[src/rtl/clkdiv_cfg_ctrl.sv]
// clkdiv_cfg_ctrl: configuration sequencer for the RX clock divider.
// A new prescale is decoded into a divide ratio. The divider is stopped only
// while the receiver is idle. The ratio is swapped after a settle period, and
// the divider is then re-enabled, so the divided clock never glitches mid-frame.
module clkdiv_cfg_ctrl #(
    parameter int SETTLE_CYCLES = 4,
    parameter int CNT_WIDTH     = 3
) (
    input  logic       clk_i,
    input  logic       rst_ni,
    input  logic       cfg_valid_i,
    input  logic [5:0] cfg_prescale_i,
    output logic       cfg_ready_o,
    output logic       cfg_done_o,
    output logic       cfg_err_o,
    input  logic       rx_busy_i,
    output logic       div_en_o,
    output logic [3:0] div_ratio_o,
    output logic [5:0] cur_prescale_o
);

    typedef enum logic [1:0] {
        S_IDLE      = 2'd0,
        S_WAIT_IDLE = 2'd1,
        S_GATE      = 2'd2,
        S_LOAD      = 2'd3
    } state_t;

    localparam logic [CNT_WIDTH-1:0] CNT_LAST = CNT_WIDTH'(SETTLE_CYCLES - 1);
    localparam logic [CNT_WIDTH-1:0] CNT_ONE  = CNT_WIDTH'(1);

    // Prescale to divide ratio; zero marks an illegal prescale (no fallback).
    function automatic logic [3:0] decode_ratio(input logic [5:0] prescale);
        logic [3:0] ratio;
        case (prescale)
            6'd32:   ratio = 4'd1;
            6'd16:   ratio = 4'd2;
            6'd8:    ratio = 4'd4;
            6'd4:    ratio = 4'd8;
            default: ratio = 4'd0;
        endcase
        return ratio;
    endfunction

    state_t                 state_q;
    logic                   ready_q;
    logic                   done_q;
    logic                   err_q;
    logic                   en_q;
    logic [3:0]             ratio_q;
    logic [5:0]             cur_prescale_q;
    logic [CNT_WIDTH-1:0]   cnt_q;
    logic [3:0]             pend_ratio_q;
    logic [5:0]             pend_prescale_q;
    logic [3:0]             req_ratio_d;

    // Decode the incoming request combinationally, ahead of the accept edge.
    always_comb begin
        req_ratio_d = decode_ratio(cfg_prescale_i);
    end

    // Sequencer FSM; every output is a register written here.
    always_ff @(posedge clk_i or negedge rst_ni) begin
        if (!rst_ni) begin
            state_q         <= S_IDLE;
            ready_q         <= 1'b1;
            done_q          <= 1'b0;
            err_q           <= 1'b0;
            en_q            <= 1'b1;
            ratio_q         <= 4'd1;
            cur_prescale_q  <= 6'd32;
            cnt_q           <= '0;
            pend_ratio_q    <= 4'd0;
            pend_prescale_q <= 6'd0;
        end else begin
            // Completion and error flags are single-cycle pulses.
            done_q <= 1'b0;
            err_q  <= 1'b0;
            case (state_q)
                S_IDLE: begin
                    if (cfg_valid_i) begin
                        if (req_ratio_d == 4'd0) begin
                            err_q <= 1'b1;
                        end else if (req_ratio_d == ratio_q) begin
                            // Nothing to change: acknowledge without gating.
                            done_q <= 1'b1;
                        end else begin
                            pend_ratio_q    <= req_ratio_d;
                            pend_prescale_q <= cfg_prescale_i;
                            ready_q         <= 1'b0;
                            state_q         <= S_WAIT_IDLE;
                        end
                    end
                end
                S_WAIT_IDLE: begin
                    // Never stop the divider while a frame is being received.
                    if (!rx_busy_i) begin
                        en_q    <= 1'b0;
                        cnt_q   <= '0;
                        state_q <= S_GATE;
                    end
                end
                S_GATE: begin
                    if (cnt_q == CNT_LAST) begin
                        ratio_q        <= pend_ratio_q;
                        cur_prescale_q <= pend_prescale_q;
                        state_q        <= S_LOAD;
                    end else begin
                        cnt_q <= cnt_q + CNT_ONE;
                    end
                end
                S_LOAD: begin
                    // New ratio has been stable for a cycle; restart the divider.
                    en_q    <= 1'b1;
                    done_q  <= 1'b1;
                    ready_q <= 1'b1;
                    state_q <= S_IDLE;
                end
                default: begin
                    state_q <= S_IDLE;
                end
            endcase
        end
    end

    assign cfg_ready_o    = ready_q;
    assign cfg_done_o     = done_q;
    assign cfg_err_o      = err_q;
    assign div_en_o       = en_q;
    assign div_ratio_o    = ratio_q;
    assign cur_prescale_o = cur_prescale_q;

endmodule

[config.mk]
export PLATFORM = asap7
export DESIGN_NAME = clkdiv_cfg_ctrl
export DESIGN_NICKNAME = d
export VERILOG_FILES = /design/src/rtl/clkdiv_cfg_ctrl.sv
export SDC_FILE = /design/constraint.sdc
export NUM_CORES = 1
export LEC_CHECK = 0
export BUFFER_PORTS_ARGS = -buffer_cell BUFx2_ASAP7_75t_R
export CAP_MARGIN = 20
export CORE_ASPECT_RATIO = 2
export CORE_MARGIN = 2
export CORE_UTILIZATION = 45
export CORNER = TC
export CTS_BUF_LIST = BUFx4_ASAP7_75t_R BUFx8_ASAP7_75t_R
export CTS_CLUSTER_SIZE = 25
export DETAILED_ROUTE_END_ITERATION = 8
export PLACE_DENSITY_LB_ADDON = 0.15
export SYNTH_ARGS = -nofsm -noshare
export SYNTH_HDL_FRONTEND = slang
export SYNTH_SLANG_ARGS = --single-unit
[constraint.sdc]
# times in ps, capacitances in fF
create_clock -name clk_i -period 260 [get_ports clk_i]
set_input_delay 52 -clock clk_i [delete_from_list [all_inputs] [get_ports clk_i]]
set_output_delay 52 -clock clk_i [all_outputs]
set_load 1 [all_outputs]
# After elaboration in Yosys (flattened, before gate mapping)
# Index checks and enable logic that the tools add are counted.
[word_totals]
regBits = 29
input_bits = 10
[op_classes]
addsub = 1
n_eq_ne = 15
n_mux = 23
bitwise_logic = 2
n_reduce_logical = 11
[ops]
columns = ["op", "count"]
rows = [
  ["case mux 4 bit (4 select lines)", 1],
  ["inequality test 2 bit (second input constant)", 6],
  ["2-to-1 mux 1 bit", 10],
  ["2-to-1 mux 2 bit", 5],
  ["case mux 2 bit (4 select lines)", 1],
  ["AND reduction 4 bit", 2],
  ["== test 6 x 3 -> 1 bit (second input constant)", 1],
  ["== test 6 x 4 -> 1 bit (second input constant)", 1],
  ["== test 6 x 5 -> 1 bit (second input constant)", 1],
  ["== test 6 bit (second input constant)", 1],
  ["2-to-1 mux 3 bit", 2],
  ["case mux 1 bit (2 select lines)", 3],
  ["case mux 3 bit (2 select lines)", 1],
  ["nonzero test 2 bit", 3],
  ["AND reduction 5 bit", 1],
  ["== test 2 bit (second input constant)", 2],
  ["== test 4 bit", 1],
  ["logical NOT 4 bit", 1],
  ["AND reduction 2 bit", 2],
  ["adder 3 x 1 -> 3 bit (second input constant)", 1],
  ["== test 3 x 2 -> 1 bit (second input constant)", 1],
  ["AND reduction 3 bit", 1],
  ["== test 2 x 1 -> 1 bit (second input constant)", 1],
  ["logical NOT 2 bit", 1],
  ["NOT 1 bit", 2],
]

# Logic depth before layout (Yosys ltp)
# Gate-level depths: netlist of run 1.
[logic_depth]
ltp_word = 7
ltp_mapped = 7

# Least setup slack after synthesis of run 1
# No wires, ideal clock.
[synth_path]
kind = "in2reg"
from = "in cfg_prescale_i[5]"
to = "reg state_q[0]"
setup_time_ps = 8.6
arrival_ps = 282.8
setup_slack_ps = -31.5
stages = 7
cell_sequence = "BUFx6f > OR4x1 > OR3x2 > OR2x2 > AOI211x1 > NOR2x2 > OR3x2"
[synth_via]
elab_chain_cells = 5
[synth_rtl]
columns = ["item", "line_no", "text"]
rows = [
  ["start: declaration", "12", "input logic [5:0] cfg_prescale_i,"],
  ["== test 6 x 3 -> 1 bit (tied with other cells)", "35", "case (prescale)"],
  ["case mux 4 bit (4 select lines) *", "35", ""],
  ["== test 4 bit or logical NOT 4 bit (tied branches)", "84, 82", ""],
  ["inequality test 2 bit (no source line)", "n/a", ""],
  ["AND reduction 5 bit (no source line) *", "n/a", ""],
  ["end signal: assignment", "91", "state_q <= S_WAIT_IDLE;"],
  ["end signal: assignment", "100", "state_q <= S_GATE;"],
  ["end signal: assignment", "107", "state_q <= S_LOAD;"],
  ["end: declaration", "45", "state_t state_q;"],
]
# Every way passes the cells marked *; elsewhere a longest branch is shown, timed or not.
# A chain may end at the register's enable or synchronous reset.

# Worst setup path in the final report of run 1
[layout_path]
from = "reg ratio_q[0], in the netlist div_ratio_o[0]"
to = "reg state_q[0]"
[layout_via]
elab_chain_cells = 3
[layout_rtl]
columns = ["item", "line_no", "text"]
rows = [
  ["start: declaration", "50", "logic [3:0] ratio_q;"],
  ["start signal: assignment", "105", "ratio_q <= pend_ratio_q;"],
  ["== test 4 bit", "84", "end else if (req_ratio_d == ratio_q) begin"],
  ["inequality test 2 bit (no source line)", "n/a", ""],
  ["AND reduction 5 bit (no source line)", "n/a", ""],
]
# No other way between the ends.

==> results.toml, run 1 <==
[global_route]
grt_max_degree = 30
grtUsageTotal = 0.0425
grt_pass1_wl_um = 680
grt_overflow = 0
first_global_vias = 1521

[synthesis]
synth_top_area_share = 0.495
synth.largest_area_cell = "DFFASRHQNx1"
ys_seq_area_frac = 0.495
synth_async_sr_flop_share = 1.00
yosysWarnings = 1
syn_inst = 155
synth_area_leaders = "DFFASRHQNx1 49%, OA21x2 7.3%, NAND2x1 5.9%"
avgSynthCellArea_um2 = 0.143
netlist_area_um2 = 22.2
synthFlopType = "DFFASRHQNx1"
synth_seq_cells = 29
ys_types = 30

[setup_path]
worstPathArrival_ps = 316
crit_required_ps = 309
cp_max_fo = 9
crit_path_start = "div_ratio_o[0]"
r2r-start = "div_ratio_o[0]"
crit_path_end_kind = "flip-flop"
path_class = "reg -> reg"
startpoint_type = "flip-flop"

[sta]
holdWs_ps = 16.9
relSlewSlack = 0.570
setup_tns_ps = -21.3
fin_crit_ps = 267
hold_violations = 0
tightest_slew_ps = 138
drv_slew = 0
setup_violations = 5
setup_ws_ps = -6.90
min_period_over_period = 1.03
fmax_ghz = 3.75
rsz0062_at_grt = "true"
finClkSkew_ps = 3.03

[final_layout]
antennaDiodeCount = 0
fin_area_um2 = 29.2
final_util = 0.612
nets = 236
drive_above_1_share = 0.361
most-common-layout-cells = "29 x INVx1, 29 x DFFASRHQNx1, 29 x TIEHIx1, 23 x BUFx2, 19 x BUFx3"
area_growth_pct = 31.5

[routing]
ant_nets = 0
wirelength_um = 417
drtIter0Drc = 19
top_layer_used = "M5"
drc_errors = 0
wl_m2_um = 134
m3_length_um = 241
viasPerCell = 5.06
dr.pass1.iters = 2
num_vias = 1512
wire_per_inst_um = 1.39
wl_m4_um = 28

[pwr]
cellLeakagePower_uw = 0.0228
p_per_area_nw_per_um2 = 11600
peakVddDrop_mv = 6.32

[clock_network]
hold_buffers = 0
ctsHtreeMaxLevel = 2
root_buffer = "BUFx4"
cts_tree = "done"
clk_latency_ps = 53
numCtsBuffers = 5
clkTransAtPathRegs_ps = 19
clock-sinks = 29
clock_tree.buffer_depth = 2

[run_status]
status = "complete, but fails checks"
violations = "setup timing"

[place]
dpl_cell_area_um2 = 28.2
portBuffers = 23
gp_congestion = 0.512
hpwl_um = 337

[die]
initial_core_util = 0.465
rows = 36
die_x_um = 8.97
ioPinCount = 24
die_h_um = 13.9
dieArea_um2 = 125
coreArea_um2 = 47.8

[worst_hold_path]
hold_class = "in -> async"

[flow_run]
maxCapViolCount = 0
-- critical path, cell delays in order (launching register included) --
cell and delay [ps]:
DFFASRHQNx1 67, INVx1 16, OR5x1 40, AND4x1 24
AOI211x1 38, NOR2x2 37, OR3x2 40
-- final timing paths --
kind                       cells after the start  slack [ps]                end
setup / recovery                               6          -7         state_q[0]
hold / removal                                 1          17          cfg_err_o
setup reg to reg                               6          -7         state_q[0]
hold reg to reg                                1          58           div_en_o
max in group asynchronous                      1         175  cur_prescale_o[5]
min in group clk_i                             2          17          cfg_err_o
-- registers in the layout, indices dropped and copies added (netlist names) --
| name | cells |
|---|---|
| cfg_done_o | 1 |
| cfg_err_o | 1 |
| cfg_ready_o | 1 |
| cnt_q | 3 |
| cur_prescale_o | 6 |
| div_en_o | 1 |
| div_ratio_o | 4 |
| pend_prescale_q | 6 |
| pend_ratio_q | 4 |
| state_q | 2 |
-- metal layers --
metal / GRT usage / up-vias
M7: 0 / -
M2: 0.0749 / 826
M4: 0.0170 / 16
M6: 0 / 0
M3: 0.0962 / 57
M1: - / 613
M5: 0.0160 / 0
-- final cells by class --
cell class / instances / area, um2
tap: 72 / 2.10
inverter: 29 / 1.27
clock inverter: 1 / 0.0583
sequential: 29 / 11.0
multi-input combinational: 90 / 9.33
timing repair buffer: 42 / 3.34
tie: 29 / 1.27
clock buffer: 7 / 0.860
fill: 273 / 18.5
-- through the flow --
| step | cells | setup WS [ps] | total power, uW |
|---|---|---|---|
| global placement | 291 | -45.5 | 232 |
| floorplan | 183 | -29.2 | 206 |
| detailed placement | 291 | -54.3 | 234 |
| CTS | 299 | -8.09 | 340 |
| finish | 299 | -6.90 | 338 |
| global route | 299 | -17.3 | 351 |
-- cells by family after synthesis --
family / after synthesis / synth area share
XOR/XNOR: 3 / 0.0223
other: 1 / 0.00197
flip-flops: 29 / 0.495
AO/OA/AOI/OAI: 35 / 0.173
AND/OR/NAND/NOR: 52 / 0.219
buffers and inverters: 35 / 0.0886
-- report_power, final --
part	switching (uW)	internal [uW]
registers	16.9	124
clock network	45.2	61.1
logic	43.5	47.3
total	105	233
-- synthesized netlist by cell type (3+ instances only) --
library cell   n
DFFASRHQNx1   29
AND2x2         6
NOR2x1        10
AO21x1         5
AND3x1         3
BUFx6f         3
OR3x1          5
OA21x2        16
AND4x1         3
NAND2x1       15
INVx1         29
OAI21x1        6
-- repair_timing --
item	in CTS	in global routing
pin swaps	0	2
setup buffers	0	0
gates resized for setup	1	1
endpoints found under the setup margin	15	10
Power figures use the tool's default switching activity.
==> run 2: changes to the inputs <==
- CELL_PAD_IN_SITES_DETAIL_PLACEMENT: unset -> 0
- CELL_PAD_IN_SITES_GLOBAL_PLACEMENT: unset -> 2
- CORE_UTILIZATION: 45 -> 36
- PLACE_DENSITY: unset -> 0.86
- PLACE_DENSITY_LB_ADDON: 0.15 -> unset
==> run 2 against run 1 <==
  * The flow still finishes with violations (setup timing)
  * Sequential share of layout area down 0.28 points
  * Via count up 5.3%
  * Sequential power barely moved
  * Worst setup slack improved by 1.8 ps
  * Clock-buffer cell count did not move
  * Clock skew is 0.19 ps lower
  * Die area rose by 16%
  * First-iteration DRC count increased by 95%
  * Register-to-register slack better by 2 ps
  * Combinational power fell by 1%
==> results.toml, run 2 (synthesis gave the netlist of run 1 again) <==
[run_status]
status = "complete, but fails checks"
violations = "setup timing"

[routing]
drc_errors = 0
wirelength_um = 434
dr.pass1.iters = 2
wire_per_inst_um = 1.41
ant_nets = 0
drtIter0Drc = 37
wl_m4_um = 30
m3_length_um = 237
viasPerCell = 5.17
num_vias = 1592
wl_m2_um = 147

[place]
portBuffers = 23
gp_congestion = 0.534
dpl_cell_area_um2 = 28.6
dp.cells = 301
hpwl_um = 344

[final_layout]
antennaDiodeCount = 0
most-common-layout-cells = "29 x INVx1, 29 x DFFASRHQNx1, 29 x TIEHIx1, 23 x BUFx2, 20 x BUFx3"
nets = 238
drive_above_1_share = 0.360
area_growth_pct = 32.5
n_fill_cell = 322
register_area_um2 = 11.0
final_util = 0.500
final_cell_count_no_fill = 308
multi_input_area_um2 = 9.21
fin_area_um2 = 29.4

[global_route]
first_global_vias = 1545
grtUsageTotal = 0.0393
grt_max_degree = 23
grt_pass1_wl_um = 722
grt_overflow = 0

[setup_path]
startpoint_type = "flip-flop"
rrSetupSlack_ps = -5
worstPathArrival_ps = 314
path_class = "reg -> reg"
crit_required_ps = 309
crit_path_end_kind = "flip-flop"
cp_max_fo = 9

[clock_network]
cts_repair_resize_count = 0
clock-sinks = 29
postCtsSetupBuffers = 0
root_buffer = "BUFx4"
numCtsBuffers = 5
clkTransAtPathRegs_ps = 18
clk_latency_ps = 54
cts_tree = "done"
hold_buffers = 0
ctsHtreeMaxLevel = 2
clock_tree.buffer_depth = 2

[sta]
rsz0062_at_grt = "true"
tightest_slew_ps = 102
hold_violations = 0
fmax_ghz = 3.77
fin_crit_ps = 265
min_period_over_period = 1.02
drv_slew = 0
finClkSkew_ps = 2.84
relSlewSlack = 0.680
setup_violations = 2
setup_ws_ps = -5.09

[die]
coreArea_um2 = 58.9
die_x_um = 9.56
initial_core_util = 0.377
die_h_um = 15.1
dieArea_um2 = 144
rows = 40
ioPinCount = 24

[pwr]
peakVddDrop_mv = 5.41
p_per_area_nw_per_um2 = 11100
cellLeakagePower_uw = 0.0228

[worst_hold_path]
hold_class = "in -> async"

[flow_run]
maxCapViolCount = 0
==> run 2: cell type report <==
type	count	area share
inverters	29	0.0431
flip-flops and latches	29	0.373
well taps	80	0.0792
clock buffers	7	0.0267
repair buffers	44	0.121
tie cells	29	0.0431
multi-input cells	90	0.313
==> run 2: critical path, stage by stage (launching register included) <==
cell and delay [ps]:
DFFASRHQNx1 65, INVx1 16, OR5x1 42, AND4x1 23
AOI211x1 38, NOR2x2 36, OR3x2 41
==> run 2: metrics by stage <==
step | power, uW | setup TNS, ps | hold slack (ps) | setup slack [ps]
CTS | 331 | -6.56 | 12.0 | -6.56
finish | 327 | -5.11 | 10.2 | -5.09
floorplan | 206 | -223 | 25.3 | -29.2
global route | 341 | -93.3 | 11.5 | -17.5
detailed placement | 233 | -526 | 57.8 | -50.7
global placement | 233 | -490 | 57.8 | -47.0
==> run 2: worst paths after layout <==
kind	start	to	cells past startpoint
worst min register to register	div_en_o	div_en_o	1
max in group asynchronous	rst_ni	cnt_q[2]	2
worst max-delay path	div_ratio_o[1]	state_q[0]	6
worst min-delay path	rst_ni	cur_prescale_o[1]	1
min in group clk_i	cfg_valid_i	cfg_err_o	2
worst max register to register	div_ratio_o[1]	state_q[0]	6
==> run 2: power by group <==
| group | leakage, uW | switching [uW] | internal, uW |
|---|---|---|---|
| clock | 0.000955 | 43.4 | 54.2 |
| sequential | 0.00478 | 15.7 | 124 |
| combinational | 0.0171 | 43.1 | 46.4 |
| total | 0.0228 | 102 | 225 |
==> run 2: metal layers <==
layer  vias up  global-route usage  part of all wire
M2         881              0.0724              0.34
M1         616                   -                 -
M7           -                   0                 0
M5           0              0.0177             0.044
M4          21              0.0146             0.069
M3          74              0.0852              0.55
M6           0                   0                 0
==> run 3: changes to the inputs <==
- CORE_UTILIZATION: 36 -> 43
- PLACE_DENSITY: 0.86 -> 0.95
- clock period: 260 -> 340 ps (I/O delays scaled with it)
==> run 3 against run 2 <==
  * The run now ends clean
  * Critical path depth rose by 1
  * Worst setup slack improved by 60 ps
  * Power fell by 23%
  * Critical path type is now in -> reg
  * Largest cell class unchanged
  * Largest power group unchanged
==> results.toml, run 3 (synthesis gave the netlist of run 1 again) <==
[setup_path]
cp_max_fo = 9
worstPathArrival_ps = 333
crit_path_end_kind = "flip-flop"
crit_required_ps = 388
startpoint_type = "input pin"
path_class = "in -> reg"

[worst_hold_path]
hold_class = "in -> async"

[clock_network]
hold_buffers = 0
clock_tree.buffer_depth = 2
clkTransAtPathRegs_ps = 19
ctsHtreeMaxLevel = 2
postCtsSetupBuffers = 0
clk_latency_ps = 54
numCtsBuffers = 5
root_buffer = "BUFx4"
clock-sinks = 29
cts_tree = "done"
cts_repair_resize_count = 0

[place]
gp_congestion = 0.533
pre_cts_slack_ps = -0.803
portBuffers = 23
dp.cells = 278
hpwl_um = 339

[global_route]
first_global_vias = 1503
globalRoutem2Util = 0.0673
grt_busiest_layer = "M3"
grt_use_m4 = 0.0170
grt_max_degree = 30
grt_overflow = 0
grt_util_m3 = 0.0927
grt_pass1_wl_um = 672
grtUsageTotal = 0.0418

[sta]
rsz0062_at_grt = "false"
relSlewSlack = 0.583
fmax_ghz = 3.51
setup_violations = 0
tightest_slew_ps = 133
setup_ws_ps = 54.9
drv_slew = 0
fin_crit_ps = 285
min_period_over_period = 0.839
finClkSkew_ps = 3.35
hold_violations = 0

[routing]
dr.pass1.iters = 3
num_vias = 1462
wirelength_um = 417
drc_errors = 0
drtIter0Drc = 25
ant_nets = 0
viasPerCell = 5.11
wire_per_inst_um = 1.46

[die]
die_h_um = 14.2
die_x_um = 9.08
dieArea_um2 = 129
coreArea_um2 = 50.2
ioPinCount = 24
initial_core_util = 0.443
rows = 37

[flow_run]
maxCapViolCount = 0

[final_layout]
antennaDiodeCount = 0
nets = 221
final_cell_count_no_fill = 286
area_growth_pct = 25.3
most-common-layout-cells = "29 x INVx1, 29 x DFFASRHQNx1, 29 x TIEHIx1, 23 x BUFx2, 16 x OA21x2"
drive_above_1_share = 0.311

[run_status]
status = "complete, no violations"

[pwr]
peakVddDrop_mv = 3.46
cellLeakagePower_uw = 0.0202
p_per_area_nw_per_um2 = 9020
run 3: cell count changes in the layout (fill, tap and decap cells not counted), sizes merged:
cell and delta:
INV +1, BUF -17
run 3: worst paths after layout:
path | from | slack (ps) | depth (start not counted) | endpoint
setup / recovery | cfg_prescale_i[2] | 55 | 7 | state_q[0]
hold / removal | rst_ni | 33 | 1 | cnt_q[0]
setup reg to reg | div_ratio_o[1] | 64 | 6 | state_q[0]
hold reg to reg | div_en_o | 58 | 1 | div_en_o
max in group asynchronous | rst_ni | 241 | 1 | cur_prescale_o[5]
min in group clk_i | cfg_valid_i | 33 | 2 | cfg_err_o
run 3: critical path, cell delays in order:
cell and delay, ps:
BUFx2 22, OR4x1 47, OR5x1 50, AND4x1 26
AOI211x1 39, NOR2x2 37, OR3x2 42
run 3: where the power goes:
group	leakage, uW	internal [uW]	switching (uW)
Sequential	0.00478	95.1	14.2
Combinational	0.0143	30.1	30.5
Clock	0.00113	46.7	34.5
Total	0.0202	172	79.2
run 3: routing by layer:
| metal | up-vias | wire (um) |
|---|---|---|
| M1 | 583 | - |
| M2 | 793 | 133 |
| M3 | 65 | 229 |
| M4 | 21 | 31 |
| M5 | 0 | 23 |
| M6 | 0 | 0 |
| M7 | - | 0 |
run 3: area by class of cell:
class,instances,area (um2)
flip-flops and latches,29,11.0
clock buffers,7,0.860
well taps,74,2.16
repair buffers,27,2.03
fillers,283,22.3
clock inverters,1,0.0583
multi-input cells,90,9.21
tie cells,29,1.27
inverters,29,1.27
run 3: per-stage QoR:
| stage | util | hold WS (ps) | power (uW) | TNS [ps] | area (um2) |
|---|---|---|---|---|---|
| finish | 0.555 | 33.1 | 251 | 0 | 27.8 |
| global route | 0.555 | 31.3 | 260 | 0 | 27.8 |
| CTS | 0.555 | 32.4 | 253 | 0 | 27.8 |
| detailed placement | 0.537 | 58.4 | 172 | -0.803 | 26.9 |
| global placement | 0.537 | 58.5 | 170 | 0 | 26.9 |
| floorplan | - | 41.3 | 158 | 0 | 23.4 |
